File: src/rtl/muldiv_unit_pkg.sv
// Shared funct3 encodings and operand-signedness helpers for the
// RV32M multiply/divide unit.
package muldiv_unit_pkg;

  localparam logic [2:0] FNC_MUL    = 3'b000;
  localparam logic [2:0] FNC_MULH   = 3'b001;
  localparam logic [2:0] FNC_MULHSU = 3'b010;
  localparam logic [2:0] FNC_MULHU  = 3'b011;
  localparam logic [2:0] FNC_DIV    = 3'b100;
  localparam logic [2:0] FNC_DIVU   = 3'b101;
  localparam logic [2:0] FNC_REM    = 3'b110;
  localparam logic [2:0] FNC_REMU   = 3'b111;

  // funct3[2] splits the M ops into multiply and divide halves.
  function automatic logic is_div(input logic [2:0] f);
    return f[2];
  endfunction

  // Whether rs1 is interpreted as two's complement for this op.
  function automatic logic signed_a(input logic [2:0] f);
    logic s;
    s = 1'b0;
    unique case (f)
      FNC_MUL,
      FNC_MULH,
      FNC_MULHSU,
      FNC_DIV,
      FNC_REM:  s = 1'b1;
      default:  s = 1'b0;
    endcase
    return s;
  endfunction

  // Whether rs2 is interpreted as two's complement for this op.
  function automatic logic signed_b(input logic [2:0] f);
    logic s;
    s = 1'b0;
    unique case (f)
      FNC_MUL,
      FNC_MULH,
      FNC_DIV,
      FNC_REM:  s = 1'b1;
      default:  s = 1'b0;
    endcase
    return s;
  endfunction

endpackage

File: src/rtl/muldiv_unit.sv
// Iterative RV32M multiply/divide unit, valid/ready in and out.
// Ports: Clock, Reset_n, in_valid/in_ready, funct, A, B, flush,
//   out_valid/out_ready, Out.
module muldiv_unit
  import muldiv_unit_pkg::*;
#(
  parameter int WIDTH = 32
) (
  input  logic             Clock,
  input  logic             Reset_n,
  input  logic             in_valid,
  output logic             in_ready,
  input  logic [2:0]       funct,
  input  logic [WIDTH-1:0] A,
  input  logic [WIDTH-1:0] B,
  input  logic             flush,
  output logic             out_valid,
  input  logic             out_ready,
  output logic [WIDTH-1:0] Out
);

  localparam int CW = $clog2(WIDTH);
  localparam logic [CW-1:0] CNT_LAST = CW'(WIDTH - 1);
  localparam logic [WIDTH-1:0] MIN_NEG =
    {1'b1, {(WIDTH-1){1'b0}}};

  typedef enum logic [1:0] {
    S_IDLE = 2'd0,
    S_CALC = 2'd1,
    S_FIX  = 2'd2,
    S_DONE = 2'd3
  } state_e;

  state_e             state_q, state_d;
  logic [CW-1:0]      cnt_q, cnt_d;
  logic [2:0]         funct_q, funct_d;
  logic [WIDTH-1:0]   b_q, b_d;
  logic               neg_a_q, neg_a_d;
  logic               neg_b_q, neg_b_d;
  logic [2*WIDTH-1:0] acc_q, acc_d;
  logic [WIDTH-1:0]   out_q, out_d;

  logic               accept;
  logic               sa, sb;
  logic [WIDTH-1:0]   a_mag, b_mag;
  logic               div_zero, div_ovf;
  logic [WIDTH-1:0]   spec_res;

  logic [WIDTH:0]     mul_sum;
  logic [2*WIDTH-1:0] mul_next;
  logic [WIDTH:0]     rem_ext;
  logic [WIDTH:0]     diff;
  logic [2*WIDTH-1:0] div_next;

  logic [2*WIDTH-1:0] prod;
  logic [WIDTH-1:0]   quo, rem;
  logic [WIDTH-1:0]   fix_res;

  assign in_ready  = (state_q == S_IDLE);
  assign out_valid = (state_q == S_DONE);
  assign Out       = out_q;

  // flush wins over a request presented in the same cycle.
  assign accept = in_valid & in_ready & ~flush;

  // Operand magnitudes and signs, taken straight off the request.
  always_comb begin
    sa    = signed_a(funct) & A[WIDTH-1];
    sb    = signed_b(funct) & B[WIDTH-1];
    a_mag = sa ? (~A + 1'b1) : A;
    b_mag = sb ? (~B + 1'b1) : B;
  end

  // RISC-V defined results that bypass the iteration entirely.
  always_comb begin
    div_zero = is_div(funct) & (B == '0);
    div_ovf  = ((funct == FNC_DIV) | (funct == FNC_REM))
             & (A == MIN_NEG) & (B == '1);
    spec_res = '0;
    if (div_zero) begin
      spec_res = funct[1] ? A : '1;
    end else if (div_ovf) begin
      spec_res = funct[1] ? '0 : MIN_NEG;
    end
  end

  // Shift-add step: low half holds the remaining multiplier bits,
  // high half accumulates; carry out lands in the top bit.
  always_comb begin
    mul_sum = {1'b0, acc_q[2*WIDTH-1:WIDTH]}
            + (acc_q[0] ? {1'b0, b_q} : '0);
    mul_next = {mul_sum, acc_q[WIDTH-1:1]};
  end

  // Restoring step: partial remainder can need WIDTH+1 bits after
  // the shift, so the trial subtract is one bit wider.
  always_comb begin
    rem_ext = acc_q[2*WIDTH-1:WIDTH-1];
    diff    = rem_ext - {1'b0, b_q};
    if (!diff[WIDTH]) begin
      div_next = {diff[WIDTH-1:0], acc_q[WIDTH-2:0], 1'b1};
    end else begin
      div_next = {rem_ext[WIDTH-1:0], acc_q[WIDTH-2:0], 1'b0};
    end
  end

  // Sign correction and half select.
  always_comb begin
    prod = (neg_a_q ^ neg_b_q) ? (~acc_q + 1'b1) : acc_q;
    quo  = acc_q[WIDTH-1:0];
    rem  = acc_q[2*WIDTH-1:WIDTH];
    fix_res = '0;
    unique case (funct_q)
      FNC_MUL:    fix_res = prod[WIDTH-1:0];
      FNC_MULH,
      FNC_MULHSU,
      FNC_MULHU:  fix_res = prod[2*WIDTH-1:WIDTH];
      FNC_DIV:    fix_res = (neg_a_q ^ neg_b_q) ? (~quo + 1'b1) : quo;
      FNC_DIVU:   fix_res = quo;
      FNC_REM:    fix_res = neg_a_q ? (~rem + 1'b1) : rem;
      FNC_REMU:   fix_res = rem;
      default:    fix_res = '0;
    endcase
  end

  always_comb begin
    state_d = state_q;
    cnt_d   = cnt_q;
    funct_d = funct_q;
    b_d     = b_q;
    neg_a_d = neg_a_q;
    neg_b_d = neg_b_q;
    acc_d   = acc_q;
    out_d   = out_q;
    unique case (state_q)
      S_IDLE: begin
        if (accept) begin
          funct_d = funct;
          cnt_d   = '0;
          if (div_zero | div_ovf) begin
            out_d   = spec_res;
            state_d = S_DONE;
          end else begin
            neg_a_d = sa;
            neg_b_d = sb;
            b_d     = b_mag;
            acc_d   = {{WIDTH{1'b0}}, a_mag};
            state_d = S_CALC;
          end
        end
      end
      S_CALC: begin
        acc_d = is_div(funct_q) ? div_next : mul_next;
        cnt_d = cnt_q + 1'b1;
        if (cnt_q == CNT_LAST) begin
          state_d = S_FIX;
        end
      end
      S_FIX: begin
        out_d   = fix_res;
        state_d = S_DONE;
      end
      S_DONE: begin
        if (out_ready) begin
          state_d = S_IDLE;
        end
      end
      default: state_d = S_IDLE;
    endcase
    if (flush && (state_q != S_IDLE)) begin
      state_d = S_IDLE;
      cnt_d   = '0;
    end
  end

  always_ff @(posedge Clock or negedge Reset_n) begin
    if (!Reset_n) begin
      state_q <= S_IDLE;
      cnt_q   <= '0;
      funct_q <= '0;
      b_q     <= '0;
      neg_a_q <= 1'b0;
      neg_b_q <= 1'b0;
      acc_q   <= '0;
      out_q   <= '0;
    end else begin
      state_q <= state_d;
      cnt_q   <= cnt_d;
      funct_q <= funct_d;
      b_q     <= b_d;
      neg_a_q <= neg_a_d;
      neg_b_q <= neg_b_d;
      acc_q   <= acc_d;
      out_q   <= out_d;
    end
  end

endmodule
File: config.mk
export PLATFORM = ihp-sg13g2
export DESIGN_NAME = muldiv_unit
export DESIGN_NICKNAME = d
export VERILOG_FILES = /design/src/rtl/muldiv_unit_pkg.sv /design/src/rtl/muldiv_unit.sv
export SDC_FILE = /design/constraint.sdc
export NUM_CORES = 1
export LEC_CHECK = 0
export BUFFER_PORTS_ARGS = -buffer_cell sg13g2_buf_4
export CAP_MARGIN = 0
export CORE_MARGIN = 20
export CORE_UTILIZATION = 35
export DETAILED_ROUTE_END_ITERATION = 8
export HOLD_SLACK_MARGIN = 0.02
export PLACE_DENSITY_LB_ADDON = 0.15
export SLEW_MARGIN = 10
export SYNTH_ARGS = -nofsm -noshare
export SYNTH_HDL_FRONTEND = slang
export SYNTH_SLANG_ARGS = --single-unit
File: constraint.sdc
create_clock -name Clock -period 6 [get_ports Clock]
set_input_delay 0.3 -clock Clock [delete_from_list [all_inputs] [get_ports Clock]]
set_output_delay 0.3 -clock Clock [all_outputs]
set_load 0.01 [all_outputs]
**Word level (Yosys, flattened, before mapping)**

Cells that the tools add are included.
W data, S select, Z words.

- Eq/ne operators: 23
- $add $sub $neg: 8
- Reduce and logical (&&, ||, !) cells: 18
- Multiplexer cells: 30
- Bitwise gates (word level): 17

Operators with widths:

| operator | count |
|---|---|
| $mux W32 | 11 |
| $mux W64 | 5 |
| $pmux W32 S6 | 1 |
| $add A32 B1 Y32 const B | 4 |
| $not A32 Y32 | 4 |
| $pmux W64 S2 | 1 |
| $add A64 B1 Y64 const B | 1 |
| $eq A32 B32 Y1 const B | 2 |
| $not A64 Y64 | 1 |
| $pmux W32 S2 | 1 |
| $add A32 B32 Y33 | 1 |
| $sub A33 B32 Y33 | 1 |
| $logic_not A32 Y1 | 1 |
| $eq A3 B3 Y1 const B | 6 |
| $reduce_and A3 Y1 | 4 |
| $mux W2 | 5 |
| $mux W5 | 2 |
| $pmux W5 S2 | 1 |
| $eq A3 B2 Y1 const B | 3 |
| $pmux W2 S4 | 1 |
| $and A1 B1 Y1 | 7 |
| $eq A3 B1 Y1 const B | 2 |
| $logic_not A3 Y1 | 2 |
| $ne A3 B1 Y1 const B | 2 |
| 19 further kinds | 27 |

- Input bits: 72
- Output and inout bits: 34
- Logic and storage cells: 104
- Bits in registers: 140

**Logic depth before layout (Yosys ltp)**

Gate-level depths: netlist (run 1).

- Word-level depth: 9
- Gate-level depth with buffers: 19

**Worst setup path before layout (run 1)**

No wires, ideal clock.

- Path kind: input to register
- Start: input B[1]
- End: register out_q[14], in the netlist Out[14]
- Stages: 19
- Data arrival time: 2.353 ns
- Setup time: 0.126 ns
- Required time: 5.874 ns
- Slack: 3.521 ns
- Cell sequence: buf_4 nor4_2 and4_1 buf_2 and4_1 nand2b_2 or4_1 buf_4 or4_1 buf_4 nor4_2 a21oi_2 or2_1 buf_4 and2_1 buf_4 buf_8 a22oi_1 o21ai_1

- Longest elaborated chain between the ends: 7
- Elaborated cells between the ends (all ways): 12

Ends and longest elaborated chain:

| what | RTL line | text |
|---|---|---|
| start: declaration | muldiv_unit.sv:15 | `input logic [WIDTH-1:0] B,` |
| $eq A32 B32 Y1 | muldiv_unit.sv:78 | `& (A == MIN_NEG) & (B == '1);` |
| $and A1 B1 Y1 | muldiv_unit.sv:78 |  |
| $mux W32 | muldiv_unit.sv:82 | `end else if (div_ovf) begin` |
| $mux W32 | muldiv_unit.sv:80 | `if (div_zero) begin` |
| $mux W32 | muldiv_unit.sv:140 | `if (div_zero \| div_ovf) begin` |
| $mux W32 | muldiv_unit.sv:137 | `if (accept) begin` |
| $pmux W32 S2 | muldiv_unit.sv:135 | `unique case (state_q)` |
| end signal: assignment | muldiv_unit.sv:194 | `out_q <= out_d;` |
| end: declaration | muldiv_unit.sv:41 | `logic [WIDTH-1:0] out_q, out_d;` |

Parallel ways exist; a longest one is shown, timed or not. The select of a mux whose other input is x is not followed.
A chain may end at the register's enable or synchronous reset.

**Worst setup path after layout (run 1)**

- Start: register acc_q[0]
- End: register out_q[4], in the netlist Out[4]

- Longest elaborated chain between the ends: 5
- Elaborated cells between the ends (all ways): 8

Ends and longest elaborated chain:

| what | RTL line | text |
|---|---|---|
| start: declaration | muldiv_unit.sv:40 | `logic [2*WIDTH-1:0] acc_q, acc_d;` |
| start signal: assignment | muldiv_unit.sv:184 | `acc_q <= '0;` |
| start signal: assignment | muldiv_unit.sv:193 | `acc_q <= acc_d;` |
| $not A64 Y64 / $not A32 Y32 (equally long branches) | muldiv_unit.sv:109, muldiv_unit.sv:118 |  |
| $add A64 B1 Y64 / $add A32 B1 Y32 (equally long branches) | muldiv_unit.sv:109, muldiv_unit.sv:118 |  |
| $mux W64 / $mux W32 (equally long branches) | muldiv_unit.sv:109, muldiv_unit.sv:118 |  |
| $pmux W32 S6 * | muldiv_unit.sv:113 | `unique case (funct_q)` |
| $pmux W32 S2 * | muldiv_unit.sv:135 |  |

Every way passes the cells marked *; elsewhere a longest branch is shown, timed or not.

==> results of run 1 <==
[state kept, by name, summed over array words and instances, names as in the netlist]
| register | cells |
|---|---|
| neg_b_q | 1 |
| Out | 32 |
| funct_q | 3 |
| cnt_q | 5 |
| neg_a_q | 1 |
| b_q | 32 |
| acc_q | 64 |
| state_q | 2 |
[how the worst min path moves through the flow]
stage	from	to	slack (ns)	cells after the start
after floorplan	Out[18]	Out[18]	0.29	2
after detailed placement	funct_q[0]	funct_q[0]	0.28	2
after global placement	funct_q[0]	funct_q[0]	0.28	2
after global routing	in_valid	state_q[1]	0.16	3
after CTS	A[17]	Out[17]	0.13	3
final	in_valid	state_q[1]	0.21	3
[cell type report]
cell class              count  area (sq um)
fillers                  5256         48600
multi-input cells        1807         18100
flip-flops and latches    140          6860
repair buffers            330          3160
clock buffers              49          2220
inverters                  95           517
clock inverters            12          65.3
[routing by layer]
layer   part of all wire  routed length (um)  up-vias
Metal4             0.039                3190       11
Metal1                 -                   -     8201
Metal3              0.47               38100      465
Metal5           0.00060                  49        -
Metal2              0.49               40100     7704
[worst register-to-register path: stages (launching register included)]
cell,delay [ns]
dfrbpq_1,0.29
nor3_2,0.21
nand3_1,0.37
nor4_2,0.31
nand4_1,0.36
nor4_2,0.19
nand2b_1,0.13
nor2_1,0.28
buf_1,0.24
buf_1,0.21
a21oi_1,0.13
xnor2_1,0.13
a221oi_1,0.37
o21ai_1,0.12
[Yosys cell counts (2+ instances only)]
| cell | number |
|---|---|
| nor3_2 | 2 |
| nor4_2 | 10 |
| xor2_1 | 58 |
| a21oi_1 | 217 |
| nand4_1 | 25 |
| nor3_1 | 73 |
| buf_2 | 54 |
| nand2_2 | 2 |
| inv_1 | 95 |
| xnor2_1 | 179 |
| nor4_1 | 24 |
| o21ai_1 | 310 |
| or3_1 | 8 |
| and2_1 | 36 |
| nand2b_1 | 66 |
| a21oi_2 | 2 |
| a22oi_1 | 63 |
| or4_1 | 11 |
| buf_4 | 37 |
| nor2_2 | 2 |
| nor2_1 | 171 |
| and3_1 | 12 |
| nand2_1 | 272 |
| a221oi_1 | 53 |
| or2_1 | 22 |
| buf_1 | 235 |
| mux2_1 | 19 |
| nand3_1 | 65 |
| nand3b_1 | 7 |
| and4_1 | 7 |
| dfrbpq_1 | 140 |
| a21o_1 | 47 |
| buf_8 | 4 |
| nor2b_1 | 43 |
[power breakdown]
| group | total, mW | switching [mW] | internal [mW] |
|---|---|---|---|
| Sequential | 2.04 | 0.312 | 1.72 |
| Combinational | 3.08 | 1.90 | 1.19 |
| Clock | 1.65 | 0.463 | 1.19 |
| Total | 6.78 | 2.67 | 4.10 |
[per-stage QoR]
stage          utilization  hold slack, ns  setup WS (ns)  power (mW)  instance area [sq um]
2_1_floorplan            -           0.288           3.52        4.22                  28300
6_report             0.389           0.208           2.56        6.78                  30900
3_5_place_dp         0.360           0.283           2.54        5.09                  28600
3_3_place_gp         0.360           0.278           2.63        5.06                  28600
5_1_grt              0.389           0.157           2.32        7.19                  30900
4_1_cts              0.389           0.134           2.65        6.76                  30900
[cells by family after synthesis]
| logic type | synth area share |
|---|---|
| simple gates | 0.262 |
| compound gates | 0.242 |
| buf+inv | 0.120 |
| xor+xnor | 0.121 |
| flops | 0.242 |
| mux | 0.0122 |
==> impl_metrics.tcl, run 1 <==
set metrics [dict create \
    path_buf_inv 2 \
    max_freq_mhz 291 \
    arrival_ns 3.61 \
    path_delay_family "simple AND/OR/NAND/NOR gates" \
    cts_tree "done" \
    postCtsResizedCells 0 \
    setup_tns_ns 0 \
    maxSlewViolCount 0 \
    antenna_found_initial 0 \
    ff2ff_path_depth 13 \
    metal2_usage 0.232 \
    max_stage_delay_ns 0.37 \
    drv_cap 0 \
    syn_nets 2445 \
    slowest_stage "nand3_1" \
    stdcell_count 2433 \
    hold_violations 0 \
    nNetsFinal 2495 \
    die_area_sq_um 105000 \
    relSlewSlack 0.736 \
    worstSetupPathDepth 13 \
    cp_max_fo 8 \
    final_common_cell "o21ai_1" \
    core_area_sq_um 79500 \
    cts_sinks 140 \
    ant_nets 0 \
    grt_pass1_wl_mm 121 \
    critPathKind "reg -> reg" \
    dr.first_iter.drc_count 1031 \
    fp-row-count 74 \
    crit_start "acc_q[0]" \
    fp.dieH_um 324 \
    dpl.cell_count 2372 \
    busiest_layer "Metal2" \
    rsz0062_at_grt "false" \
    cts_setup_buffers 0 \
    setup_viol 0 \
    synth_cells 2373 \
    synth.top_cell.area_share 0.242 \
    yosysWarnings 1 \
    initial_utilization 0.356 \
    clock_latency_ns 0.31 \
    synthToLayoutAreaGrowth_pct 9.09 \
    cts-root-buf "buf_16" \
    critical_path.endpoint "Out[4]" \
    tap_cells 0 \
    yosysTopAreaCell "dfrbpq_1" \
    layout_worst_path_cycle_share 0.573 \
    clockBufferDepth 3 \
    drv_fanout 1 \
    crit_path_end_kind "register" \
    diodes 0 \
    fin_skew_ns 0.0243 \
    netlist_area_sq_um 28300 \
    path_clk_slew_ns 0.02 \
    crit_required_ns 6.17 \
    path_cells "nor3_2 -> nand3_1 -> nor4_2 -> nand4_1 -> nor4_2 -> nand2b_1 -> nor2_1 -> buf_1 -> buf_1 -> a21oi_1 -> xnor2_1 -> a221oi_1 -> o21ai_1" \
    layout_min_cycle_time_ns 3.44 \
    grtUsagemetal4 0.00478 \
    grt_pass1_vias 16200 \
    drt_wl_total_mm 81.4 \
    final_cell_mix "o21ai_1 (310), nand2_1 (272), buf_1 (224)" \
    vias_per_cell 6.73 \
    grt_overflow_total 0 \
    p_leak_nw 3170 \
    vias 16400 \
    h-tree-depth 5 \
    cts-buffers-inserted 49 \
    violations "fanout limit" \
    crit_path_start_kind "register" \
    r2r_start "acc_q[0]" \
    worst_pin_slew_ns 0.663 \
    rr_endpoint "Out[4]" \
    gp_congestion 0.537 \
    grt_usage 0.0991 \
    postCtsHoldBufs 0 \
    synth_seq_cells 140 \
    drive_gt1_frac 0.0715 \
    place_hpwl_mm 66.8 \
    synth_top_flop_cell "dfrbpq_1" \
    power_density_nw_per_um2 219 \
    portBuffers 105 \
    peakVddDrop_mv 5.88 \
    syn_area_per_cell_sq_um 11.9 \
    status "complete, but fails checks" \
    ys_types 36 \
    hp-class "in -> reg" \
    globalRoutemetal3Util 0.166 \
    drt_pass1_iterations 5 \
    io_pins 106 \
    ys_seq_area_frac 0.242 \
    drc 0 \
    avgRoutedWirePerCell_um 33.5 \
    grt_max_degree 17 \
    ff2ff_setup_slack_ns 2.56 \
    ys_top_cells_by_area "dfrbpq_1 (24%), o21ai_1 (9.9%), xnor2_1 (9.2%), nand2_1 (7.0%), a21oi_1 (7.0%)" \
    die_w_um 324 \
]
No activity file was read; power rests on OpenSTA's default activity.
==> run 2, diff against run 1 <==
--- a/config.mk
+++ b/config.mk
@@ -5,6 +5,7 @@
 export SDC_FILE = /design/constraint.sdc
 export NUM_CORES = 1
 export LEC_CHECK = 0
+export ABC_AREA = 1
 export BUFFER_PORTS_ARGS = -buffer_cell sg13g2_buf_4
 export CAP_MARGIN = 0
 export CORE_MARGIN = 20
==> constraint.sdc (replaced) <==
create_clock -name Clock -period 3 [get_ports Clock]
set_input_delay 0.15 -clock Clock [delete_from_list [all_inputs] [get_ports Clock]]
set_output_delay 0.15 -clock Clock [all_outputs]
set_load 0.01 [all_outputs]
==> impl_metrics.tcl, run 2 <==
set metrics [dict create \
    syn_area_per_cell_sq_um 11.8 \
    peakVddDrop_mv 58.4 \
    cts_sinks 140 \
    final_common_cell "buf_1" \
    clock_latency_ns 0.39 \
    synth_compound_area_frac 0.213 \
    drv_fanout 1 \
    die_area_sq_um 100000 \
    ys_types 38 \
    drive_gt1_frac 0.173 \
    relSlewSlack 0.772 \
    diodes 0 \
    cts-buffers-inserted 49 \
    hold_violations 0 \
    r2r_start "b_q[1]" \
    final_cell_mix "buf_1 (912), o21ai_1 (292), nand2_1 (224)" \
    synth_comb_area_leader "simple AND/OR/NAND/NOR gates" \
    setup_viol 130 \
    vias_per_cell 5.92 \
    crit_required_ns 3.25 \
    status "complete, but fails checks" \
    ff2ff_setup_slack_ns -0.57 \
    vias 19800 \
    die_w_um 317 \
    p_leak_nw 2550 \
    max_freq_mhz 280 \
    slowest_stage "dfrbpq_2" \
    fin_skew_ns 0.0117 \
    cts-root-buf "buf_8" \
    grt_max_degree 17 \
    largest-register "acc_q" \
    drv_cap 0 \
    timing.final.ws_setup_ns -0.571 \
    grt_pass1_vias 19300 \
    nNetsFinal 3400 \
    hp-class "in -> reg" \
    core_area_sq_um 75200 \
    maxSlewViolCount 0 \
    io_pins 106 \
    crit_start "b_q[1]" \
    n_fill_cell 4564 \
    drc 0 \
    avgRoutedWirePerCell_um 25.8 \
    dr.first_iter.drc_count 1320 \
    clockBufferDepth 3 \
    drt_pass1_iterations 7 \
    synth_seq_cells 140 \
    gp_congestion 0.503 \
    rsz0062_at_grt "true" \
    place_hpwl_mm 60.6 \
    critical_path.endpoint "acc_q[41]" \
    max_stage_delay_ns 0.20 \
    layout_worst_path_cycle_share 1.19 \
    initial_utilization 0.357 \
    crit_path_start_kind "register" \
    critPathKind "reg -> reg" \
    portBuffers 105 \
    violations "fanout limit, setup timing" \
    path_common_cell "buf_1" \
    synth-simple-area-share 0.307 \
    largest_reg_flops 64 \
    worst_pin_slew_ns 0.571 \
    final_cell_area_sq_um 38500 \
    grt_pass1_wl_mm 133 \
    synth.top_cell.area_share 0.255 \
    syn_nets 2343 \
    ant_nets 0 \
    grt_overflow_total 0 \
    grt_usage 0.111 \
    arrival_ns 3.82 \
    yosysTopAreaCell "dfrbpq_1" \
    placed_area_sq_um 29600 \
    ff2ff_path_depth 44 \
    synth.most_common_cell "nand2_1" \
    fp.dieH_um 317 \
    power_density_nw_per_um2 461 \
    path_clk_slew_ns 0.03 \
    synthMuxAreaShare 0.00135 \
    yosysWarnings 1 \
    synth_top_flop_cell "dfrbpq_1" \
    synthToLayoutAreaGrowth_pct 43.3 \
    cts_tree "done" \
    rr_endpoint "acc_q[41]" \
    cp_max_fo 3 \
    fp-row-count 72 \
    finish.utilization 0.511 \
    ys_seq_area_frac 0.255 \
    synth_xor_area_frac 0.0584 \
    whs_ns 0.0665 \
    netlist_area_sq_um 26900 \
    h-tree-depth 5 \
    tap_cells 0 \
    synth_cells 2271 \
    layout_min_cycle_time_ns 3.57 \
    ys_top_cells_by_area "dfrbpq_1 (26%), o21ai_1 (9.9%), nand2_1 (9.2%), a21oi_1 (7.5%), nor2_1 (6.1%)" \
    ys_top_cells_by_count "nand2_1 (340), o21ai_1 (292), nor2_1 (227), a21oi_1 (221), inv_1 (219)" \
    crit_path_end_kind "register" \
    antenna_found_initial 0 \
    drt_wl_total_mm 86.1 \
]
## run 2: changes by cell type in the layout (fill, tap and decap cells not counted), sizes merged, moves of 36 or more
cell,delta
buf,+820
a22oi,-47
xnor2,-103
nand2,+75
inv,+171
dlygate4sd3,+36
nor2,+80
nand3,+95
## run 2: cell type report
| type | count | area [sq um] | share of cell area |
|---|---|---|---|
| clock buffer | 49 | 1500 | 0.0391 |
| multi-input combinational | 1685 | 16300 | 0.424 |
| inverter | 266 | 1690 | 0.0440 |
| timing repair buffer | 1186 | 12000 | 0.312 |
| sequential | 140 | 6870 | 0.178 |
| clock inverter | 12 | 65.3 | 0.00170 |
## run 2: per-layer routing
metal	track usage	vias to the layer above	wire, um
Metal5	0	-	87
Metal4	0.0156	13	7530
Metal3	0.155	1008	33200
Metal2	0.289	8972	45300
Metal1	-	9780	-
## run 2: repair_timing
action / CTS / global route
hold endpoints to repair: 36 / 1
setup buffers: 699 / 119
resized for setup: 114 / 253
endpoints found under the setup margin: 130 / 131
hold buffers: 35 / 1
pin swaps: 87 / 129
## run 2: metrics by stage
stage	cells	power (mW)	setup slack (ns)	TNS, ns
floorplan	2271	10.4	-0.233	-13.25
global placement	2672	12.4	-0.629	-68.62
detailed placement	2672	12.6	-0.656	-71.17
CTS	3412	16.1	-0.272	-11.70
global route	3338	19.0	-0.866	-67.57
finish	3338	17.7	-0.571	-32.41
## run 2: worst min path at each step
stage | startpoint | to | slack, ns | depth (start not counted)
6_report | B[30] | b_q[30] | 0.07 | 4
2_1_floorplan | Reset_n | Out[0] | 0.25 | 0
3_5_place_dp | Out[8] | Out[8] | 0.29 | 2
5_1_grt | A[23] | acc_q[23] | 0.03 | 4
3_3_place_gp | cnt_q[1] | cnt_q[2] | 0.29 | 2
4_1_cts | B[25] | b_q[25] | 0.02 | 3
## run 2: critical path: cells and delay by family (launching register included)
| family | cells | cell delay [ns] |
|---|---|---|
| compound gates | 5 | 0.50 |
| xor+xnor | 1 | 0.12 |
| buf+inv | 30 | 2.13 |
| flops | 1 | 0.20 |
| simple gates | 8 | 0.49 |
## run 2: kinds of logic (layout without fill, tap and decap cells)
kind of cell,after synthesis,count (layout)
AOI/OAI and AO/OA,593,593
xor gates and xnor gates,108,108
buffers and inverters,446,1513
DFF,140,140
muxes,2,2
and+or+nand+nor,982,982
## run 2: where the power goes
| group | total (mW) | switching (mW) | internal, mW |
|---|---|---|---|
| clock network | 2.36 | 0.763 | 1.59 |
| registers | 4.32 | 0.643 | 3.68 |
| logic | 11.1 | 6.11 | 4.95 |
| total | 17.7 | 7.51 | 10.2 |
==> run 3, diff against run 2 <==
--- a/config.mk
+++ b/config.mk
@@ -13,6 +13,7 @@
 export DETAILED_ROUTE_END_ITERATION = 8
 export HOLD_SLACK_MARGIN = 0.02
 export PLACE_DENSITY_LB_ADDON = 0.15
+export RECOVER_POWER = 100
 export SLEW_MARGIN = 10
 export SYNTH_ARGS = -nofsm -noshare
 export SYNTH_HDL_FRONTEND = slang
==> constraint.sdc (replaced) <==
create_clock -name Clock -period 3.66 [get_ports Clock]
set_input_delay 0.183 -clock Clock [delete_from_list [all_inputs] [get_ports Clock]]
set_output_delay 0.183 -clock Clock [all_outputs]
set_load 0.01 [all_outputs]
==> impl_metrics.tcl, run 3 (synthesized netlist as in run 2, its figures left out) <==
set metrics [dict create \
    status "complete, but fails checks" \
    violations "fanout limit" \
    comb_power_share 0.555 \
    wl_metal3_mm 30.8 \
    avgRoutedWirePerCell_um 27.4 \
    power_frac_clock 0.156 \
    pwr-share-seq 0.289 \
    fp-row-count 72 \
    switchingPower_mw 5.37 \
    drt_wl_total_mm 73.4 \
    grt_pass1_vias 15800 \
    grt_usage 0.0913 \
    dpl.cell_count 2472 \
    place_hpwl_mm 59.0 \
    tap_cells 0 \
    die_area_sq_um 100000 \
    max_stage_delay_ns 0.24 \
    layout_worst_path_cycle_share 0.999 \
    antenna_found_initial 0 \
    grt_pass1_wl_mm 109 \
    largest_reg_flops 64 \
    initial_utilization 0.357 \
    path_common_cell "nor2_2" \
    ant_nets 0 \
    clockBufferDepth 3 \
    arrival_ns 3.90 \
    drc 0 \
    setup_viol 0 \
    p_leak_nw 2880 \
    grt_overflow_total 0 \
    cts_tree "done" \
    cts-buffers-inserted 49 \
    cts_sinks 140 \
    power_density_nw_per_um2 398 \
    vias 16700 \
    whs_ns 0.0417 \
    hp-class "in -> reg" \
    core_area_sq_um 75200 \
    crit_path_start_kind "register" \
    crit_path_end_kind "register" \
    crit_required_ns 3.91 \
    stdcell_count 2683 \
    cp_max_fo 5 \
    cts-root-buf "buf_8" \
    h-tree-depth 5 \
    final_cell_mix "buf_1 (379), nand2_1 (313), o21ai_1 (292)" \
    routedLengthmetal2_mm 38.5 \
    hold_violations 0 \
    rsz0062_at_grt "true" \
    fin_skew_ns 0.0121 \
    fp.dieH_um 317 \
    p_int_mw 6.90 \
    max_freq_mhz 274 \
    path_clk_slew_ns 0.03 \
    finish.utilization 0.410 \
    diodes 0 \
    io_pins 106 \
    portBuffers 105 \
    metal4WireLength_mm 4.15 \
    grt_max_degree 17 \
    swShare 0.437 \
    setup_tns_ns 0 \
    clock_latency_ns 0.39 \
    nNetsFinal 2745 \
    final_common_cell "buf_1" \
    gp_congestion 0.492 \
    relSlewSlack 0.729 \
    drt_pass1_iterations 4 \
    maxSlewViolCount 0 \
    worst_pin_slew_ns 0.680 \
    vias_per_cell 6.21 \
    power_mw 12.3 \
    dr.first_iter.drc_count 782 \
    critPathKind "reg -> reg" \
    peakVddDrop_mv 15.5 \
    slowest_stage "dfrbpq_2" \
    drv_fanout 1 \
    layout_min_cycle_time_ns 3.66 \
    drv_cap 0 \
    largest-register "acc_q" \
    drive_gt1_frac 0.119 \
    synthToLayoutAreaGrowth_pct 14.8 \
    die_w_um 317 \
]
## run 3: changes by cell type in the layout (fill, tap and decap cells not counted), sizes merged
cell and change:
dlygate4sd2 +20, buf -650, dlygate4sd3 -25
## run 3: what timing repair did
item,in CTS,in global routing
hold buffers,10,1
resized for setup,1,89
setup endpoints to repair,1,127
hold endpoints to repair,10,1
pin swaps,0,55
setup buffers,0,152
## run 3: final timing paths
check                      startpoint  cells after the start        end  slack, ns
hold reg to reg               Out[26]                      2    Out[26]       0.29
setup reg to reg             acc_q[0]                     37     Out[8]      0.004
max in group asynchronous     Reset_n                      6  acc_q[56]       2.01
min in group asynchronous     Reset_n                      2     Out[4]       0.48
setup / recovery             acc_q[0]                     37     Out[8]      0.004
hold / removal                  B[15]                      3    b_q[15]       0.04
## run 3: critical path: cells and delay by family (launching register included)
family | cells | cell delay [ns]
and+or+nand+nor | 25 | 2.38
buffers and inverters | 8 | 0.55
AOI/OAI and AO/OA | 4 | 0.35
DFF | 1 | 0.24
## run 3: per-layer routing
layer | up-vias | part of all wire | global-route usage
Metal1 | 8450 | - | -
Metal2 | 7668 | 0.52 | 0.231
Metal3 | 543 | 0.42 | 0.142
Metal4 | 6 | 0.056 | 0.000838
Metal5 | - | 0.00011 | 0
## run 3: power groups by stage
stage	Sequential, mW	Clock, mW	Combinational [mW]
2_1_floorplan	3.22	0	5.20
3_3_place_gp	3.56	0	6.25
3_5_place_dp	3.56	0	6.31
4_1_cts	3.55	1.94	6.36
5_1_grt	3.62	2.01	7.59
6_report	3.54	1.92	6.81
## run 3: metrics by stage
step                setup slack [ns]  area [sq um]
floorplan                      0.294         26900
global placement              -0.112         27800
detailed placement            -0.179         27800
CTS                           0.0501         29500
global route                  -0.258         30800
finish                       0.00439         30800
## run 3: final cells by class
class	instances	area [sq um]
Sequential cell	140	6870
Inverter	266	1640
Clock inverter	12	65.3
Multi-Input combinational cell	1685	15800
Clock buffer	49	1500
Fill cell	5035	44400
Timing Repair Buffer	531	4980
